### src/rtl/cpu_pkg.sv
// Shared CPU definitions: address width default, NOP encoding, fetch FSM states.
package cpu_pkg;

    localparam int unsigned ADDR_W_DEFAULT = 32;
    localparam logic [31:0] NOP_INSTR      = 32'h0000_0000;

    typedef enum logic [1:0] {
        StIdle,
        StReq,
        StHold,
        StDrop
    } fetch_state_e;

endpackage

### src/rtl/if_id_reg.sv
// IF/ID pipeline register: flush beats hold, hold beats load, otherwise bubble.
module if_id_reg #(
    parameter int unsigned ADDR_W = 32,
    parameter logic [31:0] NOP    = 32'h0000_0000
) (
    input  logic              clk_i,
    input  logic              rst_i,
    input  logic              flush_i,
    input  logic              hold_i,
    input  logic              load_i,
    input  logic [ADDR_W-1:0] pc_i,
    input  logic [31:0]       instr_i,
    output logic [ADDR_W-1:0] pc_o,
    output logic [31:0]       instr_o,
    output logic              valid_o
);

    logic [ADDR_W-1:0] pc_q;
    logic [31:0]       instr_q;
    logic              valid_q;

    // Pipeline register update with flush/hold/load/bubble priority.
    always_ff @(posedge clk_i or negedge rst_i) begin
        if (!rst_i) begin
            pc_q    <= '0;
            instr_q <= NOP;
            valid_q <= 1'b0;
        end else if (flush_i) begin
            pc_q    <= '0;
            instr_q <= NOP;
            valid_q <= 1'b0;
        end else if (hold_i) begin
            pc_q    <= pc_q;
            instr_q <= instr_q;
            valid_q <= valid_q;
        end else if (load_i) begin
            pc_q    <= pc_i;
            instr_q <= instr_i;
            valid_q <= 1'b1;
        end else begin
            pc_q    <= '0;
            instr_q <= NOP;
            valid_q <= 1'b0;
        end
    end

    assign pc_o    = pc_q;
    assign instr_o = instr_q;
    assign valid_o = valid_q;

endmodule

### src/rtl/ifetch_unit.sv
// Instruction fetch stage: req/ack fetch from instruction memory into IF/ID,
// with a one-entry skid buffer for decode stalls and squashing on branch flush.
module ifetch_unit
    import cpu_pkg::*;
#(
    parameter int unsigned ADDR_W = ADDR_W_DEFAULT,
    parameter logic [31:0] NOP    = NOP_INSTR
) (
    input  logic              clk_i,
    input  logic              rst_i,
    input  logic              start_i,
    input  logic [ADDR_W-1:0] pc_i,
    input  logic              flush_i,
    input  logic              id_stall_i,
    output logic              mem_req_o,
    output logic [ADDR_W-1:0] mem_addr_o,
    input  logic              mem_ack_i,
    input  logic [31:0]       mem_rdata_i,
    output logic              pc_stall_o,
    output logic [ADDR_W-1:0] if_id_pc_o,
    output logic [31:0]       if_id_instr_o,
    output logic              if_id_valid_o
);

    fetch_state_e      state_q, state_d;
    logic              mem_req_q;
    logic [ADDR_W-1:0] mem_addr_q;
    logic [ADDR_W-1:0] buf_pc_q;
    logic [31:0]       buf_instr_q;

    logic              issue;
    logic              accept;
    logic              buf_load;
    logic [ADDR_W-1:0] ld_pc;
    logic [31:0]       ld_instr;

    // State register.
    always_ff @(posedge clk_i or negedge rst_i) begin
        if (!rst_i) begin
            state_q <= StIdle;
        end else begin
            state_q <= state_d;
        end
    end

    // Next-state logic.
    always_comb begin
        state_d = state_q;
        unique case (state_q)
            StIdle: begin
                if (start_i && !flush_i) state_d = StReq;
            end
            StReq: begin
                if (mem_ack_i) begin
                    if (flush_i)         state_d = StIdle;
                    else if (id_stall_i) state_d = StHold;
                    else                 state_d = StIdle;
                end else if (flush_i) begin
                    state_d = StDrop;
                end
            end
            StHold: begin
                if (flush_i || !id_stall_i) state_d = StIdle;
            end
            StDrop: begin
                // Squashed fetch: wait out the ack, flushes here only redirect the PC.
                if (mem_ack_i) state_d = StIdle;
            end
            default: state_d = StIdle;
        endcase
    end

    // Output decode: issue, accept, buffer capture and IF/ID load source.
    always_comb begin
        issue    = (state_q == StIdle) && start_i && !flush_i;
        accept   = 1'b0;
        buf_load = 1'b0;
        ld_pc    = mem_addr_q;
        ld_instr = mem_rdata_i;
        unique case (state_q)
            StReq: begin
                accept   = mem_ack_i && !flush_i && !id_stall_i;
                buf_load = mem_ack_i && !flush_i && id_stall_i;
            end
            StHold: begin
                accept   = !id_stall_i && !flush_i;
                ld_pc    = buf_pc_q;
                ld_instr = buf_instr_q;
            end
            default: ;
        endcase
        pc_stall_o = !(accept || flush_i);
    end

    // Memory request/address registers and the skid buffer.
    always_ff @(posedge clk_i or negedge rst_i) begin
        if (!rst_i) begin
            mem_req_q   <= 1'b0;
            mem_addr_q  <= '0;
            buf_pc_q    <= '0;
            buf_instr_q <= '0;
        end else begin
            mem_req_q <= (state_d == StReq) || (state_d == StDrop);
            if (issue) begin
                mem_addr_q <= pc_i;
            end
            if (buf_load) begin
                buf_pc_q    <= mem_addr_q;
                buf_instr_q <= mem_rdata_i;
            end
        end
    end

    assign mem_req_o  = mem_req_q;
    assign mem_addr_o = mem_addr_q;

    if_id_reg #(
        .ADDR_W (ADDR_W),
        .NOP    (NOP)
    ) u_if_id_reg (
        .clk_i   (clk_i),
        .rst_i   (rst_i),
        .flush_i (flush_i),
        .hold_i  (id_stall_i),
        .load_i  (accept),
        .pc_i    (ld_pc),
        .instr_i (ld_instr),
        .pc_o    (if_id_pc_o),
        .instr_o (if_id_instr_o),
        .valid_o (if_id_valid_o)
    );

endmodule

### config.mk
export PLATFORM = asap7
export DESIGN_NAME = ifetch_unit
export DESIGN_NICKNAME = d
export VERILOG_FILES = /design/src/rtl/cpu_pkg.sv /design/src/rtl/if_id_reg.sv /design/src/rtl/ifetch_unit.sv
export SDC_FILE = /design/constraint.sdc
export NUM_CORES = 1
export LEC_CHECK = 0
export ABC_CLOCK_PERIOD_IN_PS = 290
export BUFFER_PORTS_ARGS = -buffer_cell BUFx2_ASAP7_75t_R
export CAP_MARGIN = 20
export CORE_MARGIN = 1
export CORE_UTILIZATION = 30
export CORNER = BC
export CTS_CLUSTER_SIZE = 16
export DETAILED_ROUTE_END_ITERATION = 12
export PLACE_DENSITY = 0.53
export SETUP_SLACK_MARGIN = 5.0
export SLEW_MARGIN = 20
export SYNTH_ARGS = -nofsm -noshare
export SYNTH_HDL_FRONTEND = slang
export SYNTH_HIERARCHICAL = 1
export SYNTH_MINIMUM_KEEP_SIZE = 0
export SYNTH_SLANG_ARGS = --single-unit
### constraint.sdc
# times in ps, capacitances in fF
create_clock -name clk_i -period 290 [get_ports clk_i]
set_input_delay 14.5 -clock clk_i [delete_from_list [all_inputs] [get_ports clk_i]]
set_output_delay 14.5 -clock clk_i [all_outputs]
set_load 0.5 [all_outputs]
==> metrics, run 1 <==
outcome=finished, final reports clean; row count=roughly 70; Synth cell types=24; CTS resizes=0; Post-CTS Setup Repair Bufs=0; RSZ-0062 raised after global routing=no; R2R setup slack=34 ps; Clock Path Buffers=2; FILL cells=between 1.5k and 2k; asr flop ratio synth=between 90% and 100%; Leak=around 79 nW; sequential power share=38.9%; Clock Power Share=~29%; HP Class=input port to flip-flop; share of cells above drive strength 1=around 46%; switch share=between 20% and 30%; Final setup viols=0; Total Die Area=471 µm²; fin nets=1,445; Starting Density=approximately 30%; global-route wire length before repair=4590 µm; # hold bufs at CTS=253; largest net degree at the start of global routing=66; Port Buffers=around 170; post-route insts no fill=1,531; Via density=6.11; Synth area leader=DFFASRHQNx1; type of origin of the critical path=flip-flop; WHS Path Cells=6; ys flop type=DFFASRHQNx1; CTS sink count=163; clock root buffer master=BUFx4; PD cells=18,100 mW/mm²; Max Slew Vio Count=0; largest stage delay on the critical path=55 ps; setup tns final=0 ps; hold_sp=mem_rdata_i[7]; Total Wirelength=2920 µm; Setup Skew=between 9 and 10 ps; Commonest cells post-synth=DFFASRHQNx1 (163), INVx1 (101), AO21x1 (97); initial drt markers=170; combinational share of power=around 33%; core area=382 µm²; top-count cell post-synth=DFFASRHQNx1; CTS tree=done; critical-path cell list=INVx2 -> AND2x2 -> OA211x2 -> NOR2x1 -> BUFx2; Hold Vio Cnt, Final=0; CTS buffer count=17; worst skew pair latency=between 60 and 70 ps; Required @ worst endpoint=276 ps; Crit. Startpoint=state_q[1]$_DFF_PN0_; die height=21.7 µm; CP arrival=~240 ps; Fin Hold WS=4.88 ps; Switching Power=0.877 mW; period utilization=88.6%; Max rail drop VDD=0.00459 V; Slew headroom=64.7%; minimum clock period=about 260 ps; Yosys top cell area share=53.1%; wire per inst=1.91 µm; Cell Area, Synth=about 120 µm²; via count=9,361; GPL Wtd Cong=roughly 0.52; vias in the first global route=8,944; cells after synthesis=around 800; max capacitance violation total=0; Ports=169; Yosys reg bits=163; Crit-path slowest cell=DFFASRHQNx1; R2R depth=5; sequential fraction of the synthesis area=53.1%; Multi-input gate area=approximately 44 µm²; r2r endpoint=u_if_id_reg/instr_o[20]$_DFFE_PN0P_; FF+latch area=between 60 and 70 µm²; GRT Util Overall=under 10%; Ys Warns=33; Critical Path Sink Type=output port; GRT Residual Overflow=0; Placed Cells=about 1.2k; Synth area leaders=DFFASRHQNx1 (53%), AO21x1 (7.3%), NOR2x1 (7.1%); syn_area_per_cell=0.146 µm²; measured slew at the worst slew-check pin=113 ps; final core occ=42.4%; CTS H-tree depth=4; post-DP HPWL=1790 µm; critical path class=flip-flop to output port; CTS clk-pin slew, worst paths=14 ps; Die Wd=approximately 22 µm; r2r startpoint=state_q[1]$_DFF_PN0_; remaining antenna violation count=0; Antenna Cells=0; Cell Int Power=2.05 mW; Layout area overhead=39.2%; Worst Path Max Fanout=19; TritonRoute pass-1 iters=4; Max Clk Rate=3890 MHz; DR DRC count=0; Hold EP=buf_instr_q[7]$_DFFE_PN0P_
## state kept, by name, indices dropped and copies added (netlist names)
signal	cells
buf_instr_q	32
buf_pc_q	32
mem_addr_o	32
state_q	2
u_if_id_reg/instr_o	32
u_if_id_reg/pc_o	32
u_if_id_reg/valid_o	1
## logic make-up (layout without fill, tap and decap cells)
logic type      after synthesis  in the layout  share of synthesized area (%)
flops                       163            163                           53.1
compound gates              230            230                           19.8
other cells                   2            163                         0.0752
buf+inv                     167            595                           8.95
simple gates                236            236                           18.1
## per-layer routing
layer / routed length [µm] / GRT usage, % / vias up
M1: - / - / 3598
M2: 1190 / 16.9 / 5202
M3: 1380 / 14.8 / 459
M4: 245 / 3.28 / 97
M5: 95 / 2.21 / 5
M6: 5 / 0 / 0
M7: 0 / 0 / -
## power by group through the flow
| stage | Clock (mW) | Sequential [mW] | Combinational, mW |
|---|---|---|---|
| after CTS | 0.850 | 1.14 | 0.948 |
| after detailed placement | 0 | 1.15 | 0.769 |
| final | 0.838 | 1.14 | 0.953 |
| after floorplan | 0 | 1.14 | 0.628 |
| after global placement | 0 | 1.15 | 0.765 |
| after global routing | 0.879 | 1.15 | 1.01 |
## through the flow
step | worst slack (ps) | total power [mW] | instance area, µm²
6_report | 32.9 | 2.93 | 162
2_1_floorplan | 89.2 | 1.77 | 123
5_1_grt | 20.6 | 3.04 | 162
4_1_cts | 29.0 | 2.94 | 161
3_3_place_gp | 47.3 | 1.92 | 136
3_5_place_dp | 44.8 | 1.92 | 136
## cells in the final DEF (no fill, tap or decap), types with 13 or more instances in the layout
cell type    count
BUFx2          440
DFFASRHQNx1    163
TIEHIx1        163
INVx1          101
AO21x1          97
NOR2x1          95
AND2x2          67
OA21x2          67
NAND2x1         66
AO32x1          64
BUFx10          16
BUFx3           13
## how the worst max path moves through the flow
stage | endpoint | slack, ps
floorplan | u_if_id_reg/pc_o[10]$_DFFE_PN0P_ | 89
global placement | u_if_id_reg/instr_o[23]$_DFFE_PN0P_ | 47
detailed placement | u_if_id_reg/instr_o[23]$_DFFE_PN0P_ | 45
CTS | pc_stall_o | 29
global route | pc_stall_o | 21
finish | pc_stall_o | 33
## cell type report
class	count	area share, %
well taps	144	2.59
flip-flops and latches	163	38.2
clock buffers	27	3.19
clock inverters	4	0.351
repair buffers	459	21.2
tie cells	163	4.40
inverters	105	2.88
multi-input cells	466	27.2
## critical path, delay by kind of cell (launching register included)
family	cells	cell delay [ps]
buffers and inverters	2	33
AOI/OAI and AO/OA	1	35
and+or+nand+nor	2	51
DFF	1	55
Power figures use the tool's default switching activity.
==> run 2, diff against run 1 <==
Settings changed: GPL_TIMING_DRIVEN set to 0.
==> metrics, run 2 (synthesis results as in run 1) <==
R2R depth=8 (was 5); Post-CTS Setup Repair Bufs=0 (unchanged); Slew headroom=58.9% (was 64.7%); initial drt markers=169 (was 170); largest stage delay on the critical path=56 ps (was 55 ps); most frequent cells in the layout=BUFx2 (478), DFFASRHQNx1 (163), TIEHIx1 (163) (was BUFx2 (440), DFFASRHQNx1 (163), TIEHIx1 (163)); via count=9,577 (was 9,361); period utilization=80.3% (was 88.6%); WHS Path Cells=5 (was 6); fin nets=1,485 (was 1,445); Max Slew Vio Count=0 (unchanged); CTS tree=done (unchanged); Setup Skew=3.61 ps (was 9.74 ps); die height=21.7 µm (unchanged); GRT Residual Overflow=0 (unchanged); Total Wirelength=3110 µm (was 2920 µm); Starting Density=30.4% (unchanged); setup tns final=0 ps (unchanged); Ports=169 (unchanged); vias in the first global route=9,042 (was 8,944); hold_sp=mem_rdata_i[0] (was mem_rdata_i[7]); wire per inst=1.98 µm (was 1.91 µm); most used cell, CP=BUFx2; GPL Wtd Cong=0.533 (was 0.523); CTS resizes=0 (unchanged); Hold EP=buf_instr_q[0]$_DFFE_PN0P_ (was buf_instr_q[7]$_DFFE_PN0P_); row count=72 (unchanged); minimum clock period=233 ps (was 257 ps); Max rail drop VDD=0.00461 V (was 0.00459 V); critical-path cell list=INVx2 -> AND2x2 -> OA211x2 -> BUFx2 -> NOR2x1 -> BUFx2 (was INVx2 -> AND2x2 -> OA211x2 -> NOR2x1 -> BUFx2); remaining antenna violation count=0 (unchanged); Leak=82.2 nW (was 79.4 nW); Total Die Area=471 µm² (unchanged); Clock Path Buffers=2 (unchanged); Buf/Inv on CP=3 (was 2); post-route insts no fill=1,571 (was 1,531); Hold Vio Cnt, Final=0 (unchanged); commonest non-fill, non-tap cell in the layout=BUFx2 (unchanged); Die Wd=21.7 µm (unchanged); Worst path top cell family by delay=flip-flops (unchanged); Via density=6.10 (was 6.11); Top Metal Used=M5 (was M6); DR DRC count=0 (unchanged); clock root buffer master=BUFx4 (unchanged); Layout area overhead=41.7% (was 39.2%); Final setup viols=0 (unchanged); TritonRoute pass-1 iters=4 (unchanged); outcome=finished, final reports clean (unchanged); max capacitance violation total=0 (unchanged); CTS sink count=163 (unchanged); Port Buffers=168 (unchanged); Critical Path Sink Type=output port (unchanged); r2r startpoint=state_q[1]$_DFF_PN0_ (unchanged); critical path class=flip-flop to output port (unchanged); largest net degree at the start of global routing=70 (was 66); global-route wire length before repair=4820 µm (was 4590 µm); M3 WL post-DR=1490 µm (was 1380 µm); WL M4=267 µm (was 245 µm); CTS H-tree depth=4 (unchanged); R2R setup slack=66 ps (was 34 ps); Multi-input gate area=44.1 µm² (about the same); Power Total=2.87 mW (was 2.93 mW); Required @ worst endpoint=276 ps (about the same); post-DP HPWL=2070 µm (was 1790 µm); CTS buffer count=17 (unchanged); measured slew at the worst slew-check pin=132 ps (was 113 ps); worst skew pair latency=64 ps (was 70 ps); Placed Cells=1,273 (was 1,230); Antenna Cells=0 (unchanged); share of cells above drive strength 1=47.1% (was 45.7%); Worst Path Max Fanout=5 (was 19); GRT Util Overall=8.05% (was 7.59%); core area=382 µm² (unchanged); RSZ-0062 raised after global routing=no (unchanged); M2 Routed Length=1270 µm (was 1190 µm); CP arrival=218 ps (was 243 ps); FF+latch area=61.8 µm² (unchanged); Max Clk Rate=4300 MHz (was 3890 MHz); r2r endpoint=u_if_id_reg/pc_o[5]$_DFFE_PN0P_ (was u_if_id_reg/instr_o[20]$_DFFE_PN0P_); HP Class=input port to flip-flop (unchanged); PD cells=17,400 mW/mm² (was 18,100 mW/mm²); CTS clk-pin slew, worst paths=13 ps (was 14 ps); type of origin of the critical path=flip-flop (unchanged); FILL cells=1,984 (was 1,906); Crit-path slowest cell=DFFASRHQNx1 (unchanged)
==> run 2: cell count changes in the layout (fill, tap and decap cells not counted), sizes merged <==
cell,delta
CKINVDC,-1
INV,+4
BUF,+37
==> run 2: cell type report <==
class / instances / share of cell area, %
Clock inverter: 7 / 0.354
Multi-Input combinational cell: 466 / 26.7
Buffer: 62 / 3.48
Tap cell: 144 / 2.55
Timing Repair Buffer: 437 / 19.6
Inverter: 105 / 2.83
Tie cell: 163 / 4.32
Clock buffer: 24 / 2.61
Sequential cell: 163 / 37.5
==> run 2: how the worst max path moves through the flow <==
stage	from	endpoint	slack (ps)	cells past startpoint
finish	state_q[1]$_DFF_PN0_	pc_stall_o	57	6
global route	state_q[1]$_DFF_PN0_	pc_stall_o	48	6
CTS	state_q[1]$_DFF_PN0_	pc_stall_o	56	6
detailed placement	state_q[1]$_DFF_PN0_	u_if_id_reg/pc_o[29]$_DFFE_PN0P_	70	8
global placement	rst_i	mem_addr_o[19]$_DFFE_PN0P_	48	1
floorplan	state_q[1]$_DFF_PN0_	u_if_id_reg/pc_o[10]$_DFFE_PN0P_	89	8
==> run 2: stage by stage <==
stage	area [µm²]	util (%)	setup slack, ps	hold WS (ps)
floorplan	123	-	89.2	-2.40
global placement	140	36.6	48.3	29.2
detailed placement	141	36.8	70.2	24.8
CTS	165	43.1	56.3	-4.82
global route	165	43.1	48.1	0.105
finish	165	43.1	57.2	2.75
==> run 2: where the power goes <==
group	switching (mW)	internal, mW	leakage, nW
sequential	0.169	0.968	18.1
clock	0.337	0.419	4.41
combinational	0.381	0.594	59.6
==> run 2: timing repair <==
item / 4_1_cts / 5_1_grt
setup endpoints to repair: 0 / 0
endpoints found under the hold margin: 205 / 6
hold buffers: 262 / 5
==> run 2: worst register-to-register path, delay by kind of cell, from the launching register on <==
| family | cells | stage delay (ps) |
|---|---|---|
| flip-flops | 1 | 56 |
| buffers and inverters | 3 | 71 |
| AND/OR/NAND/NOR | 3 | 48 |
| AO/OA/AOI/OAI | 2 | 34 |
==> run 2: metal layers <==
metal  track usage [%]  up-vias
M1                   -     3678
M2                18.6     5355
M3                15.8      460
M4                2.99       84
M5                2.13        0
M6                   0        0
M7                   0        -
==> run 3, diff against run 2 <==
Settings changed: ABC_CLOCK_PERIOD_IN_PS 290 to 230.
Clock period 290 ps to 230 ps, I/O delays scaled along.
==> metrics, run 3 (synthesis results as in run 1) <==
outcome=finished, final reports clean (unchanged); commonest non-fill, non-tap cell in the layout=BUFx2 (unchanged); setup tns final=0 ps (unchanged); Port Buffers=168 (unchanged); switch share=30.9% (about the same); Switching Power=1.12 mW (was 0.887 mW); combinational share of power=34.1% (was 34.0%); hold_sp=pc_i[18] (was mem_rdata_i[0]); vias in the first global route=9,078 (was 9,042); type of origin of the critical path=flip-flop (unchanged); Required @ worst endpoint=219 ps (was 276 ps); most frequent cells in the layout=BUFx2 (479), DFFASRHQNx1 (163), TIEHIx1 (163) (was BUFx2 (478), DFFASRHQNx1 (163), TIEHIx1 (163)); DR DRC count=0 (unchanged); Hold Vio Cnt, Final=0 (unchanged); largest stage delay on the critical path=42 ps (was 56 ps); Layout area overhead=42.0% (was 41.7%); share of cells above drive strength 1=47.2% (was 47.1%); critical path class=flip-flop to output port (unchanged); row count=72 (unchanged); core area=382 µm² (unchanged); Max rail drop VDD=0.00580 V (was 0.00461 V); largest net degree at the start of global routing=70 (unchanged); CTS sink count=163 (unchanged); HP Class=input port to flip-flop (unchanged); GRT Residual Overflow=0 (unchanged); initial drt markers=154 (was 169); Max Clk Rate=4720 MHz; Via density=6.04 (was 6.10); Hold EP=mem_addr_o[18]$_DFFE_PN0P_ (was buf_instr_q[0]$_DFFE_PN0P_); dpl cell area=141 µm² (unchanged); Total Wirelength=3090 µm (was 3110 µm); Leak=82.6 nW (was 82.2 nW); Clock Path Buffers=2 (unchanged); max capacitance violation total=0 (unchanged); Clock Power Share=26.3% (was 26.4%); Power Total=3.62 mW (was 2.87 mW); fin area=165 µm² (about the same); via count=9,509 (was 9,577); Antenna Cells=0 (unchanged); CTS H-tree depth=4 (unchanged); R2R setup slack=20 ps (was 66 ps); CTS tree=done (unchanged); die height=21.7 µm (unchanged); fin nets=1,489 (was 1,485); R2R depth=8 (unchanged); Total Die Area=471 µm² (unchanged); Slew headroom=55.4% (was 58.9%); post-DP HPWL=2070 µm (unchanged); GRT Util Overall=8.02% (was 8.05%); Ports=169 (unchanged); r2r endpoint=u_if_id_reg/pc_o[29]$_DFFE_PN0P_ (was u_if_id_reg/pc_o[5]$_DFFE_PN0P_); clock root buffer master=BUFx4 (unchanged); Cell Int Power=2.50 mW (was 1.98 mW); dpl ws=10.2 ps (was 70.2 ps); Max Slew Vio Count=0 (unchanged); Setup Skew=3.69 ps (was 3.61 ps); Buf/Inv on CP=3 (unchanged); minimum clock period=between 200 and 250 ps; Fin Hold WS=6.67 ps (was 2.75 ps); critical-path cell list=BUFx6f -> INVx3 -> AND3x1 -> OA211x2 -> NOR2x1 -> BUFx2 (was INVx2 -> AND2x2 -> OA211x2 -> BUFx2 -> NOR2x1 -> BUFx2); global-route wire length before repair=4810 µm (was 4820 µm); Worst Path Max Fanout=6 (was 5); PD cells=21,900 mW/mm² (was 17,400 mW/mm²); worst skew pair latency=64 ps (about the same); GPL Wtd Cong=0.533 (unchanged); measured slew at the worst slew-check pin=143 ps (was 132 ps); TritonRoute pass-1 iters=4 (unchanged); wire per inst=1.96 µm (was 1.98 µm); CTS clk-pin slew, worst paths=13 ps (about the same); period utilization=92.2%; Crit-path slowest cell=DFFASRHQNx1 (unchanged); sequential power share=39.6% (was 39.7%); Setup WS post-layout=18.0 ps (was 57.2 ps); WHS Path Cells=6 (was 5); CP arrival=200 ps (was 218 ps); Starting Density=30.4% (unchanged); RSZ-0062 raised after global routing=no (unchanged); Die Wd=21.7 µm (unchanged); Final setup viols=0 (unchanged); r2r startpoint=state_q[1]$_DFF_PN0_ (unchanged); remaining antenna violation count=0 (unchanged); CTS buffer count=17 (unchanged); Critical Path Sink Type=output port (unchanged); Worst path top cell family by delay=flip-flops (unchanged)
## run 3: cell types whose count changed in the layout (fill, tap and decap cells not counted), sizes merged
cell  delta
BUF      +4
## run 3: power groups by stage
stage               clock, mW  combinational, mW  sequential (mW)
floorplan                   0              0.792             1.44
detailed placement          0              0.997             1.45
global route             1.00               1.30             1.45
finish                  0.951               1.23             1.43
CTS                     0.968               1.23             1.43
global placement            0              0.990             1.46
## run 3: how the worst max path moves through the flow
stage                               startpoint                                to  slack (ps)  cells past startpoint
after floorplan           state_q[1]$_DFF_PN0_  u_if_id_reg/pc_o[10]$_DFFE_PN0P_          29                      8
after global placement                   rst_i        mem_addr_o[19]$_DFFE_PN0P_          -9                      1
after detailed placement  state_q[1]$_DFF_PN0_  u_if_id_reg/pc_o[29]$_DFFE_PN0P_          10                      8
after CTS                 state_q[0]$_DFF_PN0_                        pc_stall_o           6                      7
after global routing      state_q[0]$_DFF_PN0_                        pc_stall_o          10                      6
final                     state_q[0]$_DFF_PN0_                        pc_stall_o          18                      6
## run 3: layout make-up
type | instances | area [µm²]
Fill cell | 1989 | 217
Sequential cell | 163 | 61.8
Multi-Input combinational cell | 466 | 44.1
Timing Repair Buffer | 442 | 32.8
Tie cell | 163 | 7.13
Buffer | 61 | 5.70
Inverter | 105 | 4.67
Clock buffer | 24 | 4.30
Tap cell | 144 | 4.20
Clock inverter | 7 | 0.583
## run 3: layer usage
| metal | routed length [µm] | vias to the layer above | track usage (%) | share of wire, % |
|---|---|---|---|---|
| M4 | 260 | 88 | 2.99 | 8.4 |
| M3 | 1490 | 452 | 15.8 | 48 |
| M6 | 0 | 0 | 0 | 0 |
| M5 | 89 | 2 | 2.15 | 2.9 |
| M2 | 1260 | 5281 | 18.4 | 41 |
| M1 | - | 3686 | - | - |
| M7 | 0 | - | 0 | 0 |
## run 3: per-stage QoR
| step | utilization, % | std cells |
|---|---|---|
| floorplan | - | 959 |
| global placement | 36.6 | 1271 |
| detailed placement | 36.8 | 1273 |
| CTS | 43.1 | 1569 |
| global route | 43.2 | 1575 |
| finish | 43.2 | 1575 |
## run 3: worst min-delay path: cells and delay by family
kind,cells,cell delay (ps)
buffers and inverters,5,58
AO/OA/AOI/OAI,1,13
## run 3: repair_timing
action / in CTS / in global routing
hold buffers: 262 / 7
resized for setup: 1 / 0
endpoints found under the hold margin: 234 / 7
setup buffers: 3 / 0
setup endpoints to repair: 1 / 1
